$ cat src/rtl/fb_pixel_writer_pkg.sv
// Shared constants, entry layout and state encoding for the framebuffer pixel writer.
// Pixel coordinates are converted to linear addresses here without a multiplier.
package fb_pixel_writer_pkg;

    localparam int FB_W     = 160;
    localparam int FB_H     = 120;
    localparam int FB_SIZE  = FB_W * FB_H;
    localparam int ADDR_W   = 15;
    localparam int COLOUR_W = 3;
    localparam int COORD_W  = 10;

    typedef enum logic [1:0] {
        ST_IDLE  = 2'd0,
        ST_FLUSH = 2'd1,
        ST_CLEAR = 2'd2
    } wr_state_t;

    typedef struct packed {
        logic [ADDR_W-1:0]   addr;
        logic [COLOUR_W-1:0] colour;
    } fb_entry_t;

    localparam int ENTRY_W = $bits(fb_entry_t);

    // y*160 + x as (y<<7) + (y<<5) + x; only called with in-range coordinates.
    function automatic logic [ADDR_W-1:0] pixel_addr(input logic [COORD_W-1:0] px,
                                                     input logic [COORD_W-1:0] py);
        logic [ADDR_W-1:0] xx;
        logic [ADDR_W-1:0] yy;
        xx = ADDR_W'(px);
        yy = ADDR_W'(py);
        return (yy << 7) + (yy << 5) + xx;
    endfunction

endpackage

$ cat src/rtl/fb_pixel_fifo.sv
// Small synchronous FIFO buffering {address, colour} entries ahead of the framebuffer port.
// Push is ignored when full and pop is ignored when empty; both may occur on the same edge.
module fb_pixel_fifo #(
    parameter int WIDTH = 18,
    parameter int DEPTH = 4
) (
    input  logic                       clk,
    input  logic                       resetn,
    input  logic                       push,
    input  logic [WIDTH-1:0]           push_data,
    input  logic                       pop,
    output logic [WIDTH-1:0]           pop_data,
    output logic                       full,
    output logic                       empty,
    output logic [$clog2(DEPTH):0]     count
);

    localparam int PTR_W = $clog2(DEPTH);
    localparam int CNT_W = PTR_W + 1;

    logic [WIDTH-1:0] mem [DEPTH];
    logic [PTR_W-1:0] wr_ptr;
    logic [PTR_W-1:0] rd_ptr;
    logic             do_push;
    logic             do_pop;

    assign full     = (count == CNT_W'(DEPTH));
    assign empty    = (count == '0);
    assign do_push  = push && !full;
    assign do_pop   = pop && !empty;
    assign pop_data = mem[rd_ptr];

    always_ff @(posedge clk or negedge resetn) begin
        if (!resetn) begin
            wr_ptr <= '0;
            rd_ptr <= '0;
            count  <= '0;
        end else begin
            if (do_push) wr_ptr <= wr_ptr + 1'b1;
            if (do_pop)  rd_ptr <= rd_ptr + 1'b1;
            case ({do_push, do_pop})
                2'b10:   count <= count + 1'b1;
                2'b01:   count <= count - 1'b1;
                default: count <= count;
            endcase
        end
    end

    // NOTE: storage has no reset; the pointers and count alone define validity,
    // and leaving the array unreset lets it map onto plain RAM/register cells.
    always_ff @(posedge clk) begin
        if (do_push) mem[wr_ptr] <= push_data;
    end

endmodule

$ cat src/rtl/fb_pixel_writer.sv
// Pixel-stream sink: bounds-checks and buffers draw requests, converts them to linear
// framebuffer addresses, issues one RAM write per cycle and runs full-screen clears.
module fb_pixel_writer #(
    parameter int FB_W       = fb_pixel_writer_pkg::FB_W,
    parameter int FB_H       = fb_pixel_writer_pkg::FB_H,
    parameter int FIFO_DEPTH = 4
) (
    input  logic        clk,
    input  logic        resetn,
    input  logic        plot,
    input  logic [9:0]  x,
    input  logic [9:0]  y,
    input  logic [2:0]  colour,
    output logic        ready,
    input  logic        clear_go,
    input  logic [2:0]  clear_colour,
    output logic        busy,
    output logic        clear_done,
    output logic        wr_en,
    output logic [14:0] wr_addr,
    output logic [2:0]  wr_data,
    output logic [7:0]  drop_count
);

    import fb_pixel_writer_pkg::*;

    localparam int PIXELS = FB_W * FB_H;
    localparam int CNT_W  = $clog2(FIFO_DEPTH) + 1;

    wr_state_t           state;
    logic [ADDR_W-1:0]   clr_cnt;
    logic [COLOUR_W-1:0] clr_colour;

    fb_entry_t           push_entry;
    fb_entry_t           head;
    logic [ENTRY_W-1:0]  head_raw;
    logic                fifo_full;
    logic                fifo_empty;
    logic [CNT_W-1:0]    fifo_count;

    logic                in_range;
    logic                push;
    logic                pop;
    logic                drop;

    assign in_range = (x < COORD_W'(FB_W)) && (y < COORD_W'(FB_H));

    // NOTE: ready is gated with resetn directly so it falls the instant reset is
    // asserted, without waiting for any register to be cleared.
    assign ready = resetn && (state == ST_IDLE) && !fifo_full;
    assign push  = plot && ready && in_range;
    assign drop  = plot && !(ready && in_range);
    assign pop   = (state != ST_CLEAR) && !fifo_empty;
    assign busy  = (state != ST_IDLE);

    assign push_entry = '{addr: pixel_addr(x, y), colour: colour};
    assign head       = fb_entry_t'(head_raw);

    fb_pixel_fifo #(
        .WIDTH (ENTRY_W),
        .DEPTH (FIFO_DEPTH)
    ) u_fifo (
        .clk       (clk),
        .resetn    (resetn),
        .push      (push),
        .push_data (push_entry),
        .pop       (pop),
        .pop_data  (head_raw),
        .full      (fifo_full),
        .empty     (fifo_empty),
        .count     (fifo_count)
    );

    always_ff @(posedge clk or negedge resetn) begin
        if (!resetn) begin
            state      <= ST_IDLE;
            clr_cnt    <= '0;
            clr_colour <= '0;
            wr_en      <= 1'b0;
            wr_addr    <= '0;
            wr_data    <= '0;
            clear_done <= 1'b0;
            drop_count <= '0;
        end else begin
            // NOTE: strobes default low every cycle; the branches below raise them
            // only on the cycles they apply, while wr_addr/wr_data keep their value.
            wr_en      <= 1'b0;
            clear_done <= 1'b0;

            if (drop && (drop_count != 8'hFF)) drop_count <= drop_count + 1'b1;

            case (state)
                ST_IDLE: begin
                    if (pop) begin
                        wr_en   <= 1'b1;
                        wr_addr <= head.addr;
                        wr_data <= head.colour;
                    end
                    if (clear_go) begin
                        clr_colour <= clear_colour;
                        clr_cnt    <= '0;
                        state      <= ST_FLUSH;
                    end
                end

                ST_FLUSH: begin
                    if (fifo_count != '0) begin
                        wr_en   <= 1'b1;
                        wr_addr <= head.addr;
                        wr_data <= head.colour;
                    end else begin
                        // The cycle that finds the buffer empty already writes clear
                        // address 0, so a clear costs exactly occupancy + PIXELS cycles.
                        wr_en   <= 1'b1;
                        wr_addr <= clr_cnt;
                        wr_data <= clr_colour;
                        clr_cnt <= clr_cnt + 1'b1;
                        state   <= ST_CLEAR;
                    end
                end

                ST_CLEAR: begin
                    wr_en   <= 1'b1;
                    wr_addr <= clr_cnt;
                    wr_data <= clr_colour;
                    if (clr_cnt == ADDR_W'(PIXELS - 1)) begin
                        clr_cnt    <= '0;
                        clear_done <= 1'b1;
                        state      <= ST_IDLE;
                    end else begin
                        clr_cnt <= clr_cnt + 1'b1;
                    end
                end

                default: state <= ST_IDLE;
            endcase
        end
    end

endmodule
$ cat config.mk
export PLATFORM = ihp-sg13g2
export DESIGN_NAME = fb_pixel_writer
export DESIGN_NICKNAME = d
export VERILOG_FILES = /design/src/rtl/fb_pixel_writer_pkg.sv /design/src/rtl/fb_pixel_fifo.sv /design/src/rtl/fb_pixel_writer.sv
export SDC_FILE = /design/constraint.sdc
export NUM_CORES = 1
export LEC_CHECK = 0
export ABC_AREA = 0
export BUFFER_PORTS_ARGS = -buffer_cell sg13g2_buf_2
export CORE_ASPECT_RATIO = 0.75
export CORE_MARGIN = 17
export CORE_UTILIZATION = 60
export DETAILED_ROUTE_END_ITERATION = 8
export HOLD_SLACK_MARGIN = 0.02
export MAX_ROUTING_LAYER = Metal4
export PLACE_DENSITY = 0.81
export SETUP_SLACK_MARGIN = 0.02
export SLEW_MARGIN = 20
export SYNTH_ARGS = -nofsm -noshare
export SYNTH_HDL_FRONTEND = slang
export SYNTH_HIERARCHICAL = 1
export SYNTH_SLANG_ARGS = --single-unit
$ cat constraint.sdc
create_clock -name clk -period 1.96 [get_ports clk]
set_input_delay 0.196 -clock clk [delete_from_list [all_inputs] [get_ports clk]]
set_output_delay 0.196 -clock clk [all_outputs]
set_load 0.02 [all_outputs]
==> results of run 1 <==
worst paths after layout:
| kind | start | to | slack, ns |
|---|---|---|---|
| max | u_fifo/count[2]$_DFFE_PN0P_ | u_fifo/mem[2][12]$_DFFE_PP_ | 0.22 |
| min reg2reg | wr_data[1]$_DFFE_PN0P_ | wr_data[1]$_DFFE_PN0P_ | 0.28 |
| min | clear_colour[1] | clr_colour[1]$_DFFE_PN0P_ | 0.04 |
| max reg2reg | u_fifo/count[2]$_DFFE_PN0P_ | u_fifo/mem[2][12]$_DFFE_PP_ | 0.22 |
| max in group asynchronous | resetn | wr_addr[3]$_DFFE_PN0P_ | 1.05 |
| min in group asynchronous | resetn | clr_cnt[1]$_DFFE_PN0P_ | 0.23 |
timing repair:
action	in CTS	in global routing
setup endpoints to repair	0	15
hold buffers	1	0
gates resized for setup	0	2
hold endpoints to repair	1	0
state kept, by name (all words and copies together), names as in the netlist:
signal / count
clear_done: 1
clr_cnt: 15
clr_colour: 3
drop_count: 8
state: 2
u_fifo/count: 3
u_fifo/mem: 72
u_fifo/rd_ptr: 2
u_fifo/wr_ptr: 2
wr_addr: 15
wr_data: 3
wr_en: 1
area by class of cell:
| cell class | instances | area share |
|---|---|---|
| inverter | 22 | 0.00852 |
| clock buffer | 49 | 0.0995 |
| clock inverter | 1 | 0.000360 |
| multi-input combinational | 457 | 0.377 |
| tie | 72 | 0.0346 |
| sequential | 127 | 0.411 |
| timing repair buffer | 123 | 0.0682 |
logic make-up (layout without fill, tap and decap cells):
family | after synthesis | in the layout
AOI/OAI and AO/OA | 124 | 124
xor gates and xnor gates | 38 | 38
buffers and inverters | 79 | 195
DFF | 127 | 127
muxes | 97 | 97
other | 1 | 72
and+or+nand+nor | 198 | 198
Yosys cell counts (all sizes together) (7+ instances only):
master  count  area share
a22oi       7      0.0058
o21ai      55       0.038
and2       24       0.017
nand3      21       0.015
dfrbpq    127        0.48
a21oi      46       0.032
nor2b       8      0.0058
buf        57       0.077
xor2       13       0.014
nand2b      9      0.0063
xnor2      25       0.028
mux2       79        0.11
nand4      10      0.0083
nor3       18       0.014
a21o       10      0.0097
nand2      52       0.029
mux4       18       0.053
inv        22      0.0099
nor2       32       0.018
placed cells by master (no fill, tap or decap), types with 3 or more instances in the layout:
cell,Yosys,routed
nor2_2,2,3
and3_1,3,3
nor3_2,3,3
buf_2,4,67
mux4_1,18,18
a21o_1,10,10
nor3_1,15,15
inv_1,19,20
or2_1,3,3
o21ai_1,55,55
nor4_1,3,3
nor2b_1,7,7
nor2_1,30,29
and4_1,4,4
mux2_1,71,71
xnor2_1,25,25
dfrbpq_1,127,127
nand3_1,21,21
and2_1,24,24
nand2b_1,9,9
a21oi_1,45,45
mux2_2,8,8
a221oi_1,6,6
nand3b_1,4,4
xor2_1,13,13
a22oi_1,7,7
buf_8,12,33
buf_16,9,16
tiehi,1,72
nand2_1,51,51
nand4_1,10,10
buf_1,26,54
per-layer routing:
layer   share of wire  track usage  vias up
Metal1              -            -     2744
Metal2           0.54        0.258     2525
Metal3           0.42        0.151      156
Metal4          0.037      0.00395        0
Metal5              0            -        -
power by group through the flow:
stage | Combinational [mW] | Clock (mW) | Sequential, mW
finish | 1.19 | 3.38 | 3.98
global route | 1.32 | 3.54 | 4.00
CTS | 1.18 | 3.39 | 3.98
detailed placement | 1.16 | 0 | 4.00
global placement | 1.11 | 0 | 3.99
floorplan | 0.799 | 0 | 4.02
==> summary.txt, run 1 <==
Detailed routing
  • Metal4 Wirelength: between 800 and 900 µm
  • Vias: 5,425
  • Antenna-violating nets left: 0
  • Metal2 WL: 13,100 µm
  • Detailed Route WL: 24,200 µm
  • Wire length on Metal3: 10,200 µm
  • Drt first pass iters: 5
  • DRC viols: 0
  • Initial DRC Count: 261
  • WL per Instance: ~28 µm
  • DR vias/cell: ~6.4

Setup path
  • Slowest-stage cell, CP: dfrbpq_1
  • Buf+Inv Stages, Crit Path: 2
  • Critical path depth in cells: 9
  • Worst reg-to-reg path cell count: 9
  • CP Data Arrival Time: 1.98 ns
  • Cell Chain, Critical Path: nand2_2 > inv_4 > nor3_1 > nand4_1 > nor2_2 > nor2b_2 > and3_1 > buf_2 > mux2_1
  • Critical Path RT: between 2 and 2.5 ns
  • Critical path endpoint category: flop
  • Top delay family on crit path: simple AND/OR/NAND/NOR gates
  • CP max stage delay: 0.25 ns
  • CP max FO: 8
  • Crit start category: flop
  • Class of the most critical setup path: reg -> reg

Timing
  • Final setup viols: 0
  • Final worst path period need: 1.74 ns
  • Hold slack: 0.0423 ns
  • Fin. Hold Viols: 0
  • Worst Slack Setup Final: 0.215 ns
  • Least-Margin Pin Slew: 0.421 ns
  • Setup TNS: 0 ns
  • Max-fanout violation count: 1
  • Slew headroom: 0.832
  • Final period util: 0.890
  • Final Skew: about 0.015 ns
  • RSZ-0062 raised after global routing: false
  • Fin. max-slew vios: 0
  • Max Freq: 573 MHz

Power
  • Pwr Total: 8.55 mW
  • Register share of total power: 0.466
  • P_sw: 1.85 mW
  • PwrDens: 566 mW/mm²
  • Combinational share of power: 0.139
  • Clock power frac: 0.395
  • Pleak: 498 nW
  • Sw frac: 0.217
  • Worst VDD drop: around 8300 µV
  • Int Pwr: 6.70 mW

Clocking
  • CTS tree: done
  • CTS root buffer: buf_8
  • Worst-case clock buffer depth: 3
  • Clk slew on worst S/H paths: approximately 0.020 ns
  • Cts bufs inserted: 49
  • Post-CTS Setup Inserts: 0
  • H-tree depth: 5
  • Worst skew pair latency: 0.37 ns
  • # clock sinks: 127

GRT
  • GRT overflow: 0
  • Largest net degree at the start of global routing: 17
  • GRT Total Usage: 0.139
  • Vias in the first global route: 5,653
  • Initial antenna violation count: 0
  • Global-route wire length before repair: 38,500 µm

Placed design
  • Placed Instance Area: 0.0136 mm²
  • GP Congestion: 0.575
  • Dpl ws: 0.0273 ns
  • Port bufs: 59
  • Inst Count DP: 800
  • Hpwl dp: 17,400 µm

Die
  • Site Rows: 33
  • Die Height: 162 µm
  • Die area: between 0.03 and 0.04 mm²
  • Initial Util: 0.616
  • Io pins: 60
  • Core box area: 0.0212 mm²
  • Tapcell count: 0
  • Die X-Extent: 204 µm

Cells and area
  • Share of cells above drive strength 1: 0.167
  • Final non-filler cell total: 851
  • Finished Core Util: 0.713
  • Multi-input logic area: 0.00571 mm²
  • Final Cell Area: 0.0151 mm²
  • Ant. Diodes: 0
  • # nets final: 882
  • Filler instances: between 800 and 900
  • Area growth syn-to-layout: 15.7%
  • FF+latch area: 0.00622 mm²

Flow run
  • Max-Cap Viols: 0

Synth
  • Simple-gate area share of the yosys netlist: 0.138
  • Syn_area_per_cell: 19.7 µm²
  • Largest family of logic cells by synthesized area: multiplexers
  • Seq/Total Area, Yosys: 0.476
  • Xor-xnor portion of the synthesized cell area: 0.0422
  • Yosys cell types: 42
  • Compound-Gate Fraction of Synth Area: 0.0928
  • Yosys reg bits: 127
  • Mapped cell area: 0.0131 mm²
  • Post-synth top flop: dfrbpq_1
  • Synthesis Warnings: 4
  • Cells after Synth: around 660
  • Mux cell area share after synthesis: 0.163

Status
  • Status: complete, but fails checks
  • Violated checks: fanout limit

Hold path
  • Hold path cells: 2
  • HP Class: in -> reg
No activity file was read; power rests on OpenSTA's default activity.
==> inputs of run 2 (changes only) <==
- PLACE_DENSITY: 0.81 -> default
- PLACE_DENSITY_LB_ADDON: default -> 0.1
==> summary.txt, run 2 (same netlist as run 1, synthesis figures left out) <==
Status
  • Status: complete, but fails checks (unchanged)
  • Violated checks: fanout limit (unchanged)

Cells and area
  • Filler instances: 927 (was 872)
  • Area growth syn-to-layout: 16.0% (was 15.7%)
  • Ant. Diodes: 0 (unchanged)
  • Largest registers: u_fifo/mem x72, clr_cnt x15, wr_addr x15 (unchanged)
  • Final Cell Area: 0.0152 mm² (was 0.0151 mm²)
  • Finished Core Util: 0.715 (was 0.713)
  • # nets final: 887 (was 882)
  • Share of cells above drive strength 1: 0.166 (was 0.167)
  • Largest register FFs: 72 (unchanged)
  • Final non-filler cell total: 856 (was 851)
  • Most frequent cells in the layout: dfrbpq_1, tiehi, mux2_1, buf_2, buf_1 (was dfrbpq_1, tiehi, mux2_1, buf_2, o21ai_1)
  • Reg with most FFs: u_fifo/mem (unchanged)
  • Commonest non-fill, non-tap cell in the layout: dfrbpq_1 (unchanged)

Setup path
  • Critical Path RT: 2.20 ns (about the same)
  • CP max FO: 6 (was 8)
  • Crit start category: primary input (was flop)
  • Critical path endpoint category: flop (unchanged)
  • CP Data Arrival Time: 1.93 ns (was 1.98 ns)
  • Class of the most critical setup path: in -> reg (was reg -> reg)

Power
  • PwrDens: 562 mW/mm² (was 566 mW/mm²)
  • Register share of total power: 0.467 (was 0.466)
  • Pleak: 485 nW (was 498 nW)
  • Clock power frac: 0.396 (was 0.395)
  • P_sw: 1.82 mW (was 1.85 mW)
  • Int Pwr: 6.70 mW (about the same)
  • Worst VDD drop: 7170 µV (was 8300 µV)
  • Sw frac: 0.214 (was 0.217)
  • Combinational share of power: 0.137 (was 0.139)
  • Pwr Total: 8.52 mW (was 8.55 mW)

GRT
  • Vias in the first global route: 5,552 (was 5,653)
  • GRT overflow: 0 (unchanged)
  • Largest net degree at the start of global routing: 17 (unchanged)
  • Initial antenna violation count: 0 (unchanged)
  • Global-route wire length before repair: 36,700 µm (was 38,500 µm)
  • GRT Total Usage: 0.131 (was 0.139)

Timing
  • RSZ-0062 raised after global routing: false (unchanged)
  • Max Freq: 589 MHz (was 573 MHz)
  • Final period util: 0.867 (was 0.890)
  • Max-fanout violation count: 1 (unchanged)
  • Slew headroom: 0.832 (about the same)
  • Final worst path period need: 1.70 ns (was 1.74 ns)
  • Fin. Hold Viols: 0 (unchanged)
  • Fin. max-slew vios: 0 (unchanged)
  • Final Skew: 0.00794 ns (was 0.0145 ns)
  • Final setup viols: 0 (unchanged)
  • Least-Margin Pin Slew: 0.422 ns (was 0.421 ns)

Placed design
  • Port bufs: 59 (unchanged)
  • Inst Count DP: 805 (was 800)
  • Placed Instance Area: 0.0136 mm² (about the same)
  • GP Congestion: 0.572 (was 0.575)
  • Hpwl dp: 17,300 µm (was 17,400 µm)

Flow run
  • Max-Cap Viols: 0 (unchanged)

Clocking
  • Clk slew on worst S/H paths: 0.02 ns (about the same)
  • CTS tree: done (unchanged)
  • Worst skew pair latency: 0.36 ns (was 0.37 ns)
  • Post-CTS Setup Inserts: 0 (unchanged)
  • CTS root buffer: buf_8 (unchanged)
  • H-tree depth: 5 (unchanged)
  • Worst-case clock buffer depth: 3 (unchanged)
  • Cts bufs inserted: 49 (unchanged)
  • # clock sinks: 127 (unchanged)
  • PostCTS Resize Cnt: 0 (unchanged)

Detailed routing
  • Initial DRC Count: 223 (was 261)
  • DRC viols: 0 (unchanged)
  • Drt first pass iters: 4 (was 5)
  • Antenna-violating nets left: 0 (unchanged)
  • Vias: 5,286 (was 5,425)
  • WL per Instance: 27.1 µm (was 28.4 µm)
  • Detailed Route WL: 23,200 µm (was 24,200 µm)
  • DR vias/cell: 6.18 (was 6.37)

Die
  • Initial Util: 0.616 (unchanged)
  • Die area: 0.0331 mm² (unchanged)
  • Site Rows: 33 (unchanged)
  • Die Height: 162 µm (unchanged)
  • Die X-Extent: 204 µm (unchanged)
  • Core box area: 0.0212 mm² (unchanged)
  • Io pins: 60 (unchanged)
  • Tapcell count: 0 (unchanged)

Hold path
  • HP Class: in -> reg (unchanged)
==> run 2: cell types whose count changed in the layout (fill, tap and decap cells not counted) <==
cell | previous run | this run
buf_1 | 54 | 58
buf_4 | 1 | 2
nor2_1 | 29 | 30
nor2_2 | 3 | 2
==> run 2: worst max-delay path: stages <==
cell      delay (ns)
buf_2           0.10
o21ai_1         0.12
nand3_1         0.14
a221oi_1        0.28
o21ai_1         0.20
nand3_1         0.08
a221oi_1        0.15
buf_1           0.14
o21ai_1         0.11
nand4_1         0.23
mux2_1          0.18
==> run 2: cell type report <==
| cell class | count | area [µm²] | share of cell area |
|---|---|---|---|
| Clock inverter | 1 | 5.44 | 0.000359 |
| Inverter | 22 | 129 | 0.00850 |
| Multi-Input combinational cell | 457 | 5700 | 0.376 |
| Clock buffer | 49 | 1500 | 0.0992 |
| Tie cell | 72 | 523 | 0.0345 |
| Sequential cell | 127 | 6220 | 0.410 |
| Timing Repair Buffer | 128 | 1070 | 0.0709 |
==> run 2: layer usage <==
layer / wire length, µm / vias to the layer above / track usage
Metal3: 10700 / 67 / 0.153
Metal4: 276 / 0 / 0.000544
Metal2: 12200 / 2450 / 0.234
Metal5: 0 / - / -
Metal1: - / 2769 / -
==> run 2: power by group through the flow <==
| stage | clock, mW | sequential (mW) | combinational (mW) |
|---|---|---|---|
| after floorplan | 0 | 4.02 | 0.799 |
| after global placement | 0 | 3.99 | 1.12 |
| after detailed placement | 0 | 4.00 | 1.14 |
| after CTS | 3.39 | 3.98 | 1.16 |
| after global routing | 3.54 | 4.00 | 1.29 |
| final | 3.38 | 3.98 | 1.16 |
==> run 2: worst paths after layout <==
kind	start	end	slack, ns	cells after the start
hold / removal	clear_colour[1]	clr_colour[1]$_DFFE_PN0P_	0.04	2
min in group asynchronous	resetn	clr_cnt[3]$_DFFE_PN0P_	0.21	2
setup reg to reg	u_fifo/count[2]$_DFFE_PN0P_	u_fifo/mem[3][16]$_DFFE_PP_	0.29	9
hold reg to reg	wr_addr[14]$_DFFE_PN0P_	wr_addr[14]$_DFFE_PN0P_	0.28	2
max in group asynchronous	resetn	drop_count[2]$_DFFE_PN0P_	1.18	4
setup / recovery	x[6]	u_fifo/mem[2][15]$_DFFE_PP_	0.26	11
==> run 2: what timing repair did <==
| action | CTS | global route |
|---|---|---|
| endpoints found under the setup margin | 0 | 0 |
| endpoints found under the hold margin | 0 | 1 |
| hold buffers | 0 | 1 |
==> run 2: stage by stage <==
step           setup WS [ns]  TNS [ns]  hold WS, ns
2_1_floorplan         0.0333         0        0.280
3_3_place_gp          0.0392         0        0.271
3_5_place_dp         -0.0439    -0.156        0.276
4_1_cts                0.295         0       0.0301
5_1_grt               0.0978         0       0.0255
6_report               0.262         0       0.0431
==> inputs of run 3 (changes only) <==
- ABC_AREA: 0 -> 1
- CELL_PAD_IN_SITES_DETAIL_PLACEMENT: default -> 1
- CELL_PAD_IN_SITES_GLOBAL_PLACEMENT: default -> 1
- CORE_UTILIZATION: 60 -> 47
==> summary.txt, run 3 <==
Clocking
  • CTS root buffer: buf_8 (unchanged)
  • # clock sinks: 127 (unchanged)
  • Worst skew pair latency: 0.37 ns (was 0.36 ns)
  • H-tree depth: 5 (unchanged)
  • Cts bufs inserted: 49 (unchanged)
  • Clk slew on worst S/H paths: 0.02 ns (about the same)
  • CTS tree: done (unchanged)
  • Worst-case clock buffer depth: 3 (unchanged)

Detailed routing
  • Vias: 5,571 (was 5,286)
  • Metal2 WL: 14,000 µm (was 12,200 µm)
  • Antenna-violating nets left: 0 (unchanged)
  • Metal4 Wirelength: 478 µm (was 276 µm)
  • Wire length on Metal3: 10,800 µm (was 10,700 µm)
  • WL per Instance: 25.9 µm (was 27.1 µm)
  • Detailed Route WL: 25,300 µm (was 23,200 µm)
  • DRC viols: 0 (unchanged)
  • Drt first pass iters: 5 (was 4)
  • Initial DRC Count: 255 (was 223)
  • DR vias/cell: 5.70 (was 6.18)

Synth
  • Synthesis Warnings: 4 (unchanged)
  • Commonest cells in the synthesized netlist: nand2_1, dfrbpq_1, o21ai_1, inv_1, a21oi_1 (was dfrbpq_1, mux2_1, o21ai_1, nand2_1, a21oi_1)
  • Seq/Total Area, Yosys: 0.525 (was 0.476)
  • Yosys top cell area share: 0.525 (was 0.476)
  • Post-synth top flop: dfrbpq_1 (unchanged)
  • Syn_area_per_cell: 15.5 µm² (was 19.7 µm²)
  • Cells after Synth: 764 (was 664)
  • Most numerous cell in the Yosys netlist: nand2_1 (was dfrbpq_1)
  • Synth area leader: dfrbpq_1 (unchanged)
  • Mapped cell area: 0.0119 mm² (was 0.0131 mm²)
  • Largest cells by area after synthesis: dfrbpq_1, nand2_1, o21ai_1 (was dfrbpq_1, mux2_1, mux4_1)
  • Yosys cell types: 30 (was 42)
  • Yosys reg bits: 127 (unchanged)

Power
  • Pleak: 590 nW (was 485 nW)
  • Worst VDD drop: 21,300 µV (was 7170 µV)
  • PwrDens: 707 mW/mm² (was 562 mW/mm²)
  • Pwr Total: 10.2 mW (was 8.52 mW)

Hold path
  • HP Class: in -> reg (unchanged)

Timing
  • Max Freq: 561 MHz (was 589 MHz)
  • Final worst path period need: 1.78 ns (was 1.70 ns)
  • Least-Margin Pin Slew: 0.420 ns (was 0.422 ns)
  • Fin. max-slew vios: 0 (unchanged)
  • Setup TNS: 0 ns (unchanged)
  • Slew headroom: 0.833 (was 0.832)
  • RSZ-0062 raised after global routing: false (unchanged)
  • Final period util: 0.909 (was 0.867)
  • Fin. Hold Viols: 0 (unchanged)
  • Max-fanout violation count: 1 (unchanged)
  • Final setup viols: 0 (unchanged)
  • Final Skew: 0.00730 ns (was 0.00794 ns)
  • Hold slack: 0.0893 ns (was 0.0431 ns)

GRT
  • GRT Total Usage: 0.130 (was 0.131)
  • Initial antenna violation count: 0 (unchanged)
  • Largest net degree at the start of global routing: 17 (unchanged)
  • Grt Metal3 use: 0.143 (was 0.153)
  • Global routing's busiest layer: Metal2 (unchanged)
  • Grt Metal4 use: 0.000244 (was 0.000544)
  • GRT overflow: 0 (unchanged)
  • Metal2 usage: 0.241 (was 0.234)
  • Vias in the first global route: 6,053 (was 5,552)
  • Global-route wire length before repair: 40,400 µm (was 36,700 µm)

Cells and area
  • Most frequent cells in the layout: nand2_1, dfrbpq_1, o21ai_1, inv_1, tiehi (was dfrbpq_1, tiehi, mux2_1, buf_2, buf_1)
  • Area growth syn-to-layout: 21.5% (was 16.0%)
  • Largest register FFs: 72 (unchanged)
  • Reg with most FFs: u_fifo/mem (unchanged)
  • Commonest non-fill, non-tap cell in the layout: nand2_1 (was dfrbpq_1)
  • Share of cells above drive strength 1: 0.147 (was 0.166)
  • Finished Core Util: 0.595 (was 0.715)
  • # nets final: 1,008 (was 887)
  • Largest registers: u_fifo/mem x72, clr_cnt x15, wr_addr x15 (unchanged)
  • Ant. Diodes: 0 (unchanged)
  • Final Cell Area: 0.0144 mm² (was 0.0152 mm²)
  • Filler instances: 1,662 (was 927)

Die
  • Die area: 0.0373 mm² (was 0.0331 mm²)
  • Site Rows: 35 (was 33)
  • Die Height: 172 µm (was 162 µm)
  • Die X-Extent: 217 µm (was 204 µm)
  • Core box area: 0.0242 mm² (was 0.0212 mm²)
  • Initial Util: 0.490 (was 0.616)
  • Io pins: 60 (unchanged)
  • Tapcell count: 0 (unchanged)

Placed design
  • Hpwl dp: 19,000 µm (was 17,300 µm)
  • Port bufs: 59 (unchanged)
  • GP Congestion: 0.661 (was 0.572)
  • Placed Instance Area: 0.0128 mm² (was 0.0136 mm²)

Setup path
  • Critical path endpoint category: flop (unchanged)
  • CP max FO: 8 (was 6)
  • Class of the most critical setup path: reg -> reg (was in -> reg)
  • Critical Path RT: 2.19 ns (was 2.20 ns)
  • Crit start category: flop (was primary input)
  • CP Data Arrival Time: 2.01 ns (was 1.93 ns)

Flow run
  • Max-Cap Viols: 0 (unchanged)

Status
  • Violated checks: fanout limit (unchanged)
  • Status: complete, but fails checks (unchanged)
run 3: area by class of cell:
class,instances,area [µm²],area share
tie,72,523,0.0363
inverter,86,475,0.0330
clock buffer,49,1500,0.104
sequential,127,6220,0.432
clock inverter,1,5.44,0.000378
multi-input combinational,515,4570,0.317
timing repair buffer,127,1110,0.0768
run 3: cells by family after synthesis:
logic type	share of synthesized area
buffers and inverters	0.0897
AND/OR/NAND/NOR	0.188
flip-flops	0.525
multiplexers	0.00153
other	0.000612
AO/OA/AOI/OAI	0.154
XOR/XNOR	0.0416
run 3: final timing paths:
kind	slack (ns)	cells past startpoint	start	to
min	0.09	3	x[3]	u_fifo/mem[0][6]$_DFFE_PP_
max	0.18	13	u_fifo/count[0]$_DFFE_PN0P_	u_fifo/mem[2][9]$_DFFE_PP_
min reg2reg	0.29	2	clr_colour[0]$_DFFE_PN0P_	clr_colour[0]$_DFFE_PN0P_
max reg2reg	0.18	13	u_fifo/count[0]$_DFFE_PN0P_	u_fifo/mem[2][9]$_DFFE_PP_
max in group asynchronous	0.68	6	resetn	wr_addr[13]$_DFFE_PN0P_
min in group asynchronous	0.21	2	resetn	wr_addr[4]$_DFFE_PN0P_
run 3: critical path: stages (launching register included):
cell and delay [ns]:
dfrbpq_1 0.23, nor2_2 0.11, nand2_1 0.07, inv_1 0.05, nor3_2 0.13, nand4_1 0.19, nor2b_1 0.11, inv_1 0.06
a21oi_2 0.12, nand3_1 0.17, buf_2 0.16, buf_2 0.14, nand2_1 0.06, o21ai_1 0.06
run 3: stage by stage:
| step | cells | worst slack, ns |
|---|---|---|
| global placement | 920 | 0.136 |
| detailed placement | 920 | 0.0642 |
| finish | 977 | 0.179 |
| floorplan | 835 | 0.355 |
| CTS | 973 | 0.0294 |
| global route | 977 | 0.00886 |
run 3: what timing repair did:
| action | 4_1_cts | 5_1_grt |
|---|---|---|
| endpoints found under the hold margin | 3 | 0 |
| hold buffers | 3 | 0 |
| setup endpoints to repair | 0 | 58 |
| setup buffers | 0 | 4 |
| resized for setup | 0 | 12 |
run 3: metal layers:
layer | vias to the layer above | share of wire
Metal5 | - | 0
Metal4 | 0 | 0.019
Metal3 | 86 | 0.43
Metal2 | 2547 | 0.55
Metal1 | 2938 | -
run 3: power by group:
group | internal (mW) | switching [mW]
Clock | 2.42 | 0.991
Sequential | 4.18 | 0.211
Combinational | 0.787 | 1.60
Total | 7.38 | 2.80
